--- src/rtl/gray_pkg.sv ---
// gray_pkg: shared default widths, requester id type and the binary-to-Gray function.
package gray_pkg;
  localparam int W_DEF = 10;
  localparam int CW_DEF = 8;
  typedef logic req_id_t;
  function automatic logic [31:0] bin2gray(input logic [31:0] bin);
    return bin ^ (bin >> 1);
  endfunction
endpackage

--- src/rtl/gray_enc_core.sv ---
// gray_enc_core: purely combinational W-bit binary-to-Gray encoder (W <= 32).
module gray_enc_core
  import gray_pkg::*;
#(
  parameter int W = W_DEF
) (
  input  logic [W-1:0] bin_i,
  output logic [W-1:0] gray_o
);
  assign gray_o = W'(bin2gray(32'(bin_i)));
endmodule

--- src/rtl/gray_enc_arbiter.sv ---
// gray_enc_arbiter: round-robin arbiter for two requesters sharing one Gray encoder,
// with a registered, id-tagged result and saturating per-requester accept counters.
module gray_enc_arbiter
  import gray_pkg::*;
#(
  parameter int W  = W_DEF,
  parameter int CW = CW_DEF
) (
  input  logic          clk,
  input  logic          rst,
  input  logic          req0_valid,
  input  logic [W-1:0]  req0_bin,
  output logic          req0_ready,
  input  logic          req1_valid,
  input  logic [W-1:0]  req1_bin,
  output logic          req1_ready,
  output logic          out_valid,
  output logic [W-1:0]  out_gray,
  output req_id_t       out_id,
  input  logic          out_ready,
  output logic [CW-1:0] acc_cnt0,
  output logic [CW-1:0] acc_cnt1
);
  logic          space, grant0, grant1, acc0, acc1;
  logic [W-1:0]  enc_bin, enc_gray;
  logic          valid_q, valid_d;
  logic [W-1:0]  gray_q, gray_d;
  req_id_t       id_q, id_d, last_q, last_d;
  logic [CW-1:0] cnt0_q, cnt0_d, cnt1_q, cnt1_d;
  assign space      = ~valid_q | out_ready;
  // Under contention the requester that did not win last time is granted.
  assign grant0     = req0_valid & (~req1_valid | last_q);
  assign grant1     = req1_valid & (~req0_valid | ~last_q);
  assign req0_ready = grant0 & space;
  assign req1_ready = grant1 & space;
  assign acc0       = req0_valid & req0_ready;
  assign acc1       = req1_valid & req1_ready;
  assign enc_bin    = grant1 ? req1_bin : req0_bin;
  gray_enc_core #(.W(W)) u_enc (
    .bin_i (enc_bin),
    .gray_o(enc_gray)
  );
  always_comb begin
    valid_d = (acc0 | acc1) | (valid_q & ~out_ready);
    gray_d  = (acc0 | acc1) ? enc_gray : gray_q;
    id_d    = (acc0 | acc1) ? acc1 : id_q;
    last_d  = (acc0 | acc1) ? acc1 : last_q;
    cnt0_d  = (acc0 & ~&cnt0_q) ? cnt0_q + CW'(1) : cnt0_q;
    cnt1_d  = (acc1 & ~&cnt1_q) ? cnt1_q + CW'(1) : cnt1_q;
  end
  always_ff @(posedge clk) begin
    if (rst) begin
      valid_q <= 1'b0;
      gray_q  <= '0;
      id_q    <= 1'b0;
      last_q  <= 1'b1;
      cnt0_q  <= '0;
      cnt1_q  <= '0;
    end else begin
      valid_q <= valid_d;
      gray_q  <= gray_d;
      id_q    <= id_d;
      last_q  <= last_d;
      cnt0_q  <= cnt0_d;
      cnt1_q  <= cnt1_d;
    end
  end
  assign out_valid = valid_q;
  assign out_gray  = gray_q;
  assign out_id    = id_q;
  assign acc_cnt0  = cnt0_q;
  assign acc_cnt1  = cnt1_q;
endmodule

--- config.mk ---
export PLATFORM = ihp-sg13g2
export DESIGN_NAME = gray_enc_arbiter
export DESIGN_NICKNAME = d
export VERILOG_FILES = /design/src/rtl/gray_pkg.sv /design/src/rtl/gray_enc_core.sv /design/src/rtl/gray_enc_arbiter.sv
export SDC_FILE = /design/constraint.sdc
export NUM_CORES = 1
export LEC_CHECK = 0
export BUFFER_PORTS_ARGS = -buffer_cell sg13g2_buf_4
export CORE_ASPECT_RATIO = 1.75
export CORE_MARGIN = 30
export CORE_UTILIZATION = 40
export CTS_CLUSTER_DIAMETER = 60
export DETAILED_ROUTE_END_ITERATION = 7
export PLACE_DENSITY = 0.68
export SLEW_MARGIN = 20
export SYNTH_ARGS = -nofsm -noshare
export SYNTH_HDL_FRONTEND = slang
export SYNTH_SLANG_ARGS = --single-unit
--- constraint.sdc ---
create_clock -name clk -period 1.1 [get_ports clk]
set_input_delay 0.22 -clock clk [delete_from_list [all_inputs] [get_ports clk]]
set_output_delay 0.22 -clock clk [all_outputs]
set_load 0.01 [all_outputs]
==> flow_metrics.py, run 1 <==
metrics = {
    "clocking": {
        "path_clk_slew_ns": 0.04,
        "htreeDepth": 3,
        "cts_buffer_depth": 2,
        "cts.sinks": 29,
        "cts_root_buffer": "buf_4",
        "cts_made_buffers": 9,
        "insertion_delay_ns": 0.22,
        "tritoncts": "done",
    },
    "pwr": {
        "power_mw": 2.39,
        "vdd_drop_max_v": 0.00882,
        "p_per_area_nw_per_um2": 571,
        "p_leak_nw": 203,
    },
    "setup_path": {
        "startpoint_type": "register",
        "critPathArrivalTime_ns": 0.81,
        "worstSetupEndpoint": "req1_ready",
        "crit_type": "register to output port",
        "r2r_start": "acc_cnt0[2]$_SDFFE_PP0P_",
        "cp-end-kind": "output port",
        "startpoint": "out_valid$_SDFF_PP0_",
        "worst_r2r_endpoint": "acc_cnt0[3]$_SDFFE_PP0P_",
        "required_ns": 0.88,
        "ff2ff_path_depth": 5,
        "r2r_slack_ns": 0.09,
        "worstPathMaxFanout": 4,
    },
    "route": {
        "first_pass_iters": 4,
        "wirelength_um": 6620,
        "vias_per_cell": 5.10,
        "ant_nets": 0,
        "dr_total_vias": 1449,
        "drc": 0,
        "drt_iter0_markers": 83,
        "routedWlPerCell_um": 23.3,
    },
    "yosys": {
        "synth_seq_cells": 29,
        "synthCells": 174,
        "synth_mux_area_share_pct": 5.56,
        "syn_area_um2": 2940,
        "synth_area_leaders": "dfrbpq_1 (48%), xnor2_1 (8.9%), nand3_1 (5.9%)",
        "synth-xor-area-share_pct": 8.89,
        "synth_comb_area_leader": "simple AND/OR/NAND/NOR gates",
        "synth_top_area_share_pct": 48.4,
        "ys_seq_area_share_pct": 48.4,
        "synth_compound_area_share_pct": 11.5,
        "yosys.area.top_type": "dfrbpq_1",
        "synth.distinct_cells": 25,
        "yosysWarnings": 1,
        "synth.avg_cell_area_um2": 16.9,
        "synthSimpleGateAreaFrac_pct": 21.7,
    },
    "finish": {
        "fill_cells": 402,
        "num-nets-final": 308,
        "multi_input_area_um2": 1400,
        "diodes": 0,
        "drive_above_1_share_pct": 25.0,
        "regArea_um2": 1420,
        "area_growth_pct": 42.4,
    },
    "timing": {
        "finalSetupTns_ns": 0,
        "fin_crit_sh_pct": 93.5,
        "relSlewSlack_pct": 92.0,
        "min_period_ns": 1.03,
        "grt_setup_unrepaired": "false",
        "final.setup_skew_ns": 0.00262,
        "finalHoldViolCount": 0,
        "fmax_mhz": 972,
        "finalSetupViolCount": 0,
        "slew_viol_final": 0,
        "drv_fanout": 0,
        "worst_pin_slew_ns": 0.200,
    },
    "die": {
        "io_pins": 55,
        "fp.dieH_um": 173,
        "die_w_um": 125,
        "core-area_um2": 7050,
        "die_area_um2": 21600,
        "num_rows": 29,
        "start_util_pct": 41.7,
        "n_tap_cell": 0,
    },
    "global_routing": {
        "gr-total-overflow": 0,
        "track_usage_pct": 4.45,
        "grt_pass1_vias": 1503,
        "antenna_found_initial": 0,
        "grt_max_degree": 9,
        "grt_pass1_wl_um": 10200,
    },
    "hold_path": {
        "min_path_type": "input pin to register",
    },
    "place": {
        "portBuffers": 54,
        "hpwl_um": 5620,
        "gp_congestion": 0.531,
    },
    "run": {
        "cap_violations": 0,
    },
    "outcome": {
        "outcome": "complete, no violations",
    },
}
==> where the power goes <==
part	switching, mW	total [mW]	internal [mW]
sequential	0.0189	1.51	1.49
clock	0.256	0.562	0.306
combinational	0.141	0.319	0.178
==> layout make-up <==
class	instances	share of cell area [%]
flip-flops and latches	29	34.0
multi-input cells	129	33.5
repair buffers	76	22.7
tie cells	29	5.03
clock buffers	9	3.12
inverters	9	1.26
clock inverters	3	0.390
==> sequential cells by signal, indices dropped and copies added (netlist names) <==
signal and flops:
out_gray 10, acc_cnt1 8, last_q 1, out_valid 1
out_id 1, acc_cnt0 8
==> how the worst min path moves through the flow <==
| stage | start | to | slack (ns) | depth (start not counted) |
|---|---|---|---|---|
| after floorplan | rst | acc_cnt1[1]$_SDFFE_PP0P_ | 0.28 | 1 |
| after global placement | out_gray[4]$_SDFFE_PP0P_ | out_gray[4]$_SDFFE_PP0P_ | 0.28 | 2 |
| after detailed placement | out_gray[2]$_SDFFE_PP0P_ | out_gray[2]$_SDFFE_PP0P_ | 0.29 | 2 |
| after CTS | rst | acc_cnt1[0]$_SDFFE_PP0P_ | 0.15 | 2 |
| after global routing | rst | acc_cnt1[0]$_SDFFE_PP0P_ | 0.13 | 2 |
| final | rst | acc_cnt1[0]$_SDFFE_PP0P_ | 0.15 | 2 |
==> Yosys cell counts <==
cell      instances
dfrbpq_1         29
nand3_1          19
a21oi_1          18
xnor2_1          18
o21ai_1          16
nor3_1           10
inv_1             9
mux2_1            9
and2_1            8
nand2_1           8
and4_1            5
buf_1             5
nor2_1            3
nor2b_1           3
a221oi_1          2
nand2b_1          2
nand4_1           2
and3_1            1
buf_8             1
nand2b_2          1
nand3b_1          1
nor4_2            1
or2_1             1
or3_1             1
tiehi             1
==> through the flow <==
| stage | worst slack [ns] | util, % | hold slack [ns] | cells | instance area [um^2] |
|---|---|---|---|---|---|
| global placement | 0.0547 | 56.9 | 0.277 | 270 | 4010 |
| detailed placement | 0.0618 | 56.9 | 0.287 | 270 | 4010 |
| finish | 0.0715 | 59.3 | 0.153 | 284 | 4180 |
| floorplan | 0.0551 | - | 0.279 | 202 | 3140 |
| CTS | 0.0224 | 59.1 | 0.146 | 282 | 4160 |
| global route | 0.00370 | 59.3 | 0.129 | 284 | 4180 |
==> what timing repair did <==
| action | in CTS | in global routing |
|---|---|---|
| setup buffers | 0 | 2 |
| pin swaps | 0 | 2 |
| setup endpoints to repair | 2 | 2 |
| hold buffers | 0 | 0 |
| gates resized for setup | 2 | 2 |
==> critical path: stages, from the launching register on <==
cell	delay, ns
dfrbpq_2	0.19
nand2b_2	0.03
buf_2	0.08
nand3_1	0.10
inv_2	0.08
buf_4	0.10
==> cells in the final DEF, fill, tap and decap left out, types with 9 or more instances in the layout <==
cell type | synthesis | final
a21oi_1 | 18 | 18
buf_1 | 5 | 19
buf_4 | 0 | 63
dfrbpq_1 | 29 | 28
inv_1 | 9 | 10
mux2_1 | 9 | 9
nand3_1 | 19 | 19
nor3_1 | 10 | 10
o21ai_1 | 16 | 16
tiehi | 1 | 29
xnor2_1 | 18 | 18
==> cells by family (layout without fill, tap and decap cells) <==
group / count (synthesis) / after routing
simple gates: 66 / 66
compound gates: 36 / 36
other cells: 1 / 29
mux: 9 / 9
flops: 29 / 29
xor+xnor: 18 / 18
buf+inv: 15 / 97
==> routing by layer <==
| metal | GRT usage [%] | routed length, um | up-vias |
|---|---|---|---|
| Metal5 | 0 | 0 | - |
| Metal4 | 0.126 | 123 | 0 |
| Metal3 | 6.62 | 2760 | 18 |
| Metal2 | 11.6 | 3740 | 593 |
| Metal1 | - | - | 838 |
No activity file was read; power rests on OpenSTA's default activity.
==> run 2: changes to the inputs <==
Settings changed: CORE_MARGIN 30 to unset.
==> flow_metrics.py, run 2 (same netlist as run 1, synthesis figures left out) <==
metrics = {
    "outcome": {
        "outcome": "complete, no violations",
    },
    "setup_path": {
        "critPathArrivalTime_ns": 1.12,
        "required_ns": 1.19,
        "crit_type": "register to register",
        "startpoint_type": "register",
        "worstPathMaxFanout": 7,
        "cp-end-kind": "register",
    },
    "clocking": {
        "insertion_delay_ns": 0.22,
        "cts_buffer_depth": 2,
        "path_clk_slew_ns": 0.04,
        "htreeDepth": 3,
        "cts_made_buffers": 9,
        "hold_buffers": 0,
        "cts_root_buffer": "buf_4",
        "tritoncts": "done",
        "cts.sinks": 29,
    },
    "global_routing": {
        "grt_pass1_vias": 1466,
        "grt_max_degree": 9,
        "gr-total-overflow": 0,
        "grt_pass1_wl_um": 8950,
        "track_usage_pct": 5.74,
        "antenna_found_initial": 0,
    },
    "finish": {
        "regArea_um2": 1420,
        "num-nets-final": 306,
        "multi_input_area_um2": 1400,
        "layout_common_cells": "buf_4 (64), tiehi (29), dfrbpq_1 (28)",
        "diodes": 0,
        "fill_cells": 409,
        "area_growth_pct": 42.0,
        "drive_above_1_share_pct": 24.8,
        "stdcell_count": 282,
        "final_area_um2": 4170,
        "largest_register_ffs": 10,
        "final_common_cell": "buf_4",
    },
    "route": {
        "first_pass_iters": 4,
        "vias_per_cell": 5.09,
        "wirelength_um": 5780,
        "drt_iter0_markers": 101,
        "drc": 0,
        "dr_total_vias": 1436,
        "ant_nets": 0,
        "routedWlPerCell_um": 20.5,
    },
    "run": {
        "cap_violations": 0,
    },
    "place": {
        "hpwl_um": 4760,
        "portBuffers": 54,
        "dpl_cell_area_um2": 4010,
        "place_inst": 269,
        "dp_slack_ns": 0.0503,
        "gp_congestion": 0.555,
    },
    "timing": {
        "slew_viol_final": 0,
        "grt_setup_unrepaired": "false",
        "fin_crit_sh_pct": 93.0,
        "min_period_ns": 1.02,
        "relSlewSlack_pct": 92.1,
        "finalHoldViolCount": 0,
        "worst_pin_slew_ns": 0.197,
        "drv_fanout": 0,
        "fmax_mhz": 977,
        "finalSetupViolCount": 0,
        "finalSetupTns_ns": 0,
        "fin_ws_ns": 0.0766,
        "hold_ws_ns": 0.161,
        "final.setup_skew_ns": 0.00448,
    },
    "die": {
        "core-area_um2": 7050,
        "n_tap_cell": 0,
        "io_pins": 55,
        "start_util_pct": 41.7,
        "die_w_um": 99.8,
        "die_area_um2": 14800,
        "fp.dieH_um": 148,
        "num_rows": 29,
    },
    "pwr": {
        "vdd_drop_max_v": 0.00844,
        "p_leak_nw": 202,
        "p_per_area_nw_per_um2": 569,
    },
    "hold_path": {
        "min_path_type": "input pin to register",
    },
}
run 2: changes by cell type in the layout (fill, tap and decap cells not counted):
cell   before  now
buf_1      19   18
buf_4      63   64
buf_2       3    1
run 2: final timing paths:
| path | from | to | slack [ns] | cells after the start |
|---|---|---|---|---|
| max reg2reg | acc_cnt0[2]$_SDFFE_PP0P_ | acc_cnt0[3]$_SDFFE_PP0P_ | 0.08 | 5 |
| max | acc_cnt0[2]$_SDFFE_PP0P_ | acc_cnt0[3]$_SDFFE_PP0P_ | 0.08 | 5 |
| min | rst | acc_cnt1[0]$_SDFFE_PP0P_ | 0.16 | 2 |
| min reg2reg | out_gray[2]$_SDFFE_PP0P_ | out_gray[2]$_SDFFE_PP0P_ | 0.29 | 2 |
run 2: metrics by stage:
step | power (mW) | util [%]
final | 2.37 | 59.2
after global routing | 2.46 | 59.2
after CTS | 2.39 | 59.0
after detailed placement | 1.84 | 56.9
after global placement | 1.83 | 56.9
after floorplan | 1.67 | -
run 2: final cells by class:
| type | instances | area share [%] |
|---|---|---|
| Sequential cell | 29 | 34.1 |
| Multi-Input combinational cell | 129 | 33.6 |
| Timing Repair Buffer | 74 | 22.5 |
| Tie cell | 29 | 5.05 |
| Clock buffer | 9 | 3.13 |
| Inverter | 9 | 1.26 |
| Clock inverter | 3 | 0.391 |
run 2: critical path: stages, from the launching register on:
cell and delay (ns):
dfrbpq_1 0.19, and3_1 0.15, and4_1 0.18, buf_1 0.14, nor2b_1 0.16, a21oi_1 0.08
run 2: timing repair:
action,in CTS,in global routing
setup buffers,0,1
gates resized for setup,0,3
endpoints found under the setup margin,0,2
run 2: routing by layer:
layer	routed length, um	global-route usage [%]	share of wire [%]	vias up
Metal3	2230	7.95	39	19
Metal5	0	0	0	-
Metal2	3460	15.8	60	589
Metal4	93	0	1.6	0
Metal1	-	-	-	828
run 2: where the power goes:
group          switching, mW  internal [mW]
Clock                  0.243          0.306
Sequential            0.0194           1.49
Combinational          0.137          0.177
Total                  0.400           1.97
==> run 3: changes to the inputs <==
Settings changed: PLACE_DENSITY 0.68 to unset, PLACE_DENSITY_LB_ADDON set to 0.15.
==> flow_metrics.py, run 3 (same netlist as run 1, synthesis figures left out) <==
metrics = {
    "setup_path": {
        "cp-end-kind": "output port",
        "cp_cell_sequence": "nand2b_1 > nand3_1 > inv_2 > buf_4",
        "crit_type": "register to output port",
        "startpoint": "last_q$_SDFFE_PP1P_",
        "r2r_start": "acc_cnt0[2]$_SDFFE_PP0P_",
        "critPathArrivalTime_ns": 0.81,
        "crit_slowest_cell": "dfrbpq_1",
        "required_ns": 0.88,
        "worstPathMaxFanout": 4,
        "worstSetupEndpoint": "req0_ready",
        "ff2ff_path_depth": 4,
        "r2r_slack_ns": 0.11,
        "critPathMaxStageDelay_ns": 0.21,
        "worst_r2r_endpoint": "acc_cnt0[6]$_SDFFE_PP0P_",
        "startpoint_type": "register",
    },
    "timing": {
        "fmax_mhz": 970,
        "min_period_ns": 1.03,
        "relSlewSlack_pct": 92.2,
        "final.setup_skew_ns": 0.00382,
        "drv_fanout": 0,
        "worst_pin_slew_ns": 0.195,
        "fin_crit_sh_pct": 93.7,
        "finalSetupTns_ns": 0,
        "finalSetupViolCount": 0,
        "finalHoldViolCount": 0,
        "grt_setup_unrepaired": "true",
        "slew_viol_final": 0,
    },
    "route": {
        "wirelength_um": 5870,
        "vias_per_cell": 5.01,
        "drc": 0,
        "routedWlPerCell_um": 20.7,
        "drt_iter0_markers": 95,
        "dr_total_vias": 1417,
        "ant_nets": 0,
        "first_pass_iters": 4,
    },
    "die": {
        "num_rows": 29,
        "die_w_um": 99.8,
        "io_pins": 55,
        "n_tap_cell": 0,
        "start_util_pct": 41.7,
        "core-area_um2": 7050,
        "fp.dieH_um": 148,
        "die_area_um2": 14800,
    },
    "finish": {
        "final_common_cell": "buf_4",
        "num-nets-final": 307,
        "diodes": 0,
        "fin_util_pct": 59.7,
        "largest_register_ffs": 10,
        "layout_common_cells": "buf_4 (63), dfrbpq_1 (29), tiehi (29)",
        "drive_above_1_share_pct": 25.8,
        "area_growth_pct": 43.3,
    },
    "pwr": {
        "power_mw": 2.39,
        "p_per_area_nw_per_um2": 567,
        "p_seq_share_pct": 63.1,
        "p_switching_mw": 0.410,
        "vdd_drop_max_v": 0.00607,
        "p_comb_share_pct": 13.6,
        "clockPowerShare_pct": 23.3,
        "p_leak_nw": 199,
        "swShare_pct": 17.1,
        "power.internal_mw": 1.98,
    },
    "outcome": {
        "outcome": "complete, no violations",
    },
    "global_routing": {
        "grt_max_degree": 9,
        "track_usage_pct": 5.89,
        "gr-total-overflow": 0,
        "grt_pass1_vias": 1483,
        "antenna_found_initial": 0,
        "grt_pass1_wl_um": 9210,
    },
    "hold_path": {
        "min_path_type": "input pin to register",
    },
    "place": {
        "gp_congestion": 0.527,
        "portBuffers": 54,
        "hpwl_um": 4890,
    },
    "clocking": {
        "insertion_delay_ns": 0.22,
        "cts.sinks": 29,
        "htreeDepth": 3,
        "cts_buffer_depth": 2,
        "cts_made_buffers": 9,
        "path_clk_slew_ns": 0.04,
        "cts_root_buffer": "buf_4",
        "tritoncts": "done",
        "hold_buffers": 0,
    },
    "run": {
        "cap_violations": 0,
    },
}
## run 3: cell types whose count changed in the layout (fill, tap and decap cells not counted)
cell	previous run	this run
buf_1	18	16
buf_2	1	3
buf_8	0	2
buf_4	64	63
dfrbpq_1	28	29
dfrbpq_2	1	0
nand2_1	8	7
nand2_2	0	1
## run 3: metal layers
| metal | wire (um) | up-vias | GRT usage (%) |
|---|---|---|---|
| Metal1 | - | 832 | - |
| Metal5 | 0 | - | 0 |
| Metal4 | 68 | 0 | 0 |
| Metal3 | 2230 | 17 | 7.75 |
| Metal2 | 3570 | 568 | 16.7 |
## run 3: worst max-delay path, delay by kind of cell, from the launching register on
| kind | cells | cell delay (ns) |
|---|---|---|
| buf+inv | 2 | 0.17 |
| simple gates | 2 | 0.22 |
| flops | 1 | 0.21 |
## run 3: worst min-delay path by stage
| stage | startpoint | endpoint | slack (ns) | cells after the start |
|---|---|---|---|---|
| after global placement | out_gray[4]$_SDFFE_PP0P_ | out_gray[4]$_SDFFE_PP0P_ | 0.28 | 2 |
| after floorplan | rst | acc_cnt1[1]$_SDFFE_PP0P_ | 0.28 | 1 |
| final | rst | acc_cnt1[0]$_SDFFE_PP0P_ | 0.16 | 2 |
| after global routing | rst | acc_cnt1[0]$_SDFFE_PP0P_ | 0.14 | 2 |
| after CTS | rst | acc_cnt1[0]$_SDFFE_PP0P_ | 0.15 | 2 |
| after detailed placement | out_gray[5]$_SDFFE_PP0P_ | out_gray[5]$_SDFFE_PP0P_ | 0.28 | 2 |
## run 3: repair_timing
| item | CTS | global route |
|---|---|---|
| setup buffers | 1 | 0 |
| pin swaps | 1 | 1 |
| hold endpoints to repair | 0 | 0 |
| gates resized for setup | 0 | 4 |
| endpoints found under the setup margin | 1 | 3 |
## run 3: area by class of cell
cell class              instances  area (um^2)
fillers                       410         2840
flip-flops and latches         29         1420
multi-input cells             129         1400
repair buffers                 75          974
tie cells                      29          210
clock buffers                   9          131
inverters                       9         52.6
clock inverters                 3         16.3
## run 3: power by group through the flow
stage               Clock, mW  Sequential, mW  Combinational, mW
floorplan                   0            1.53              0.137
global placement            0            1.52              0.322
detailed placement          0            1.52              0.325
CTS                     0.578            1.51              0.327
global route            0.624            1.51              0.357
finish                  0.557            1.51              0.325
## run 3: metrics by stage
stage	setup WS [ns]	area, um^2	cells	hold slack [ns]
CTS	0.0111	4200	283	0.151
finish	0.0694	4210	283	0.160
detailed placement	0.0444	4050	270	0.285
global placement	0.0561	4050	270	0.279
floorplan	0.0551	3140	202	0.279
global route	-0.0111	4210	283	0.144
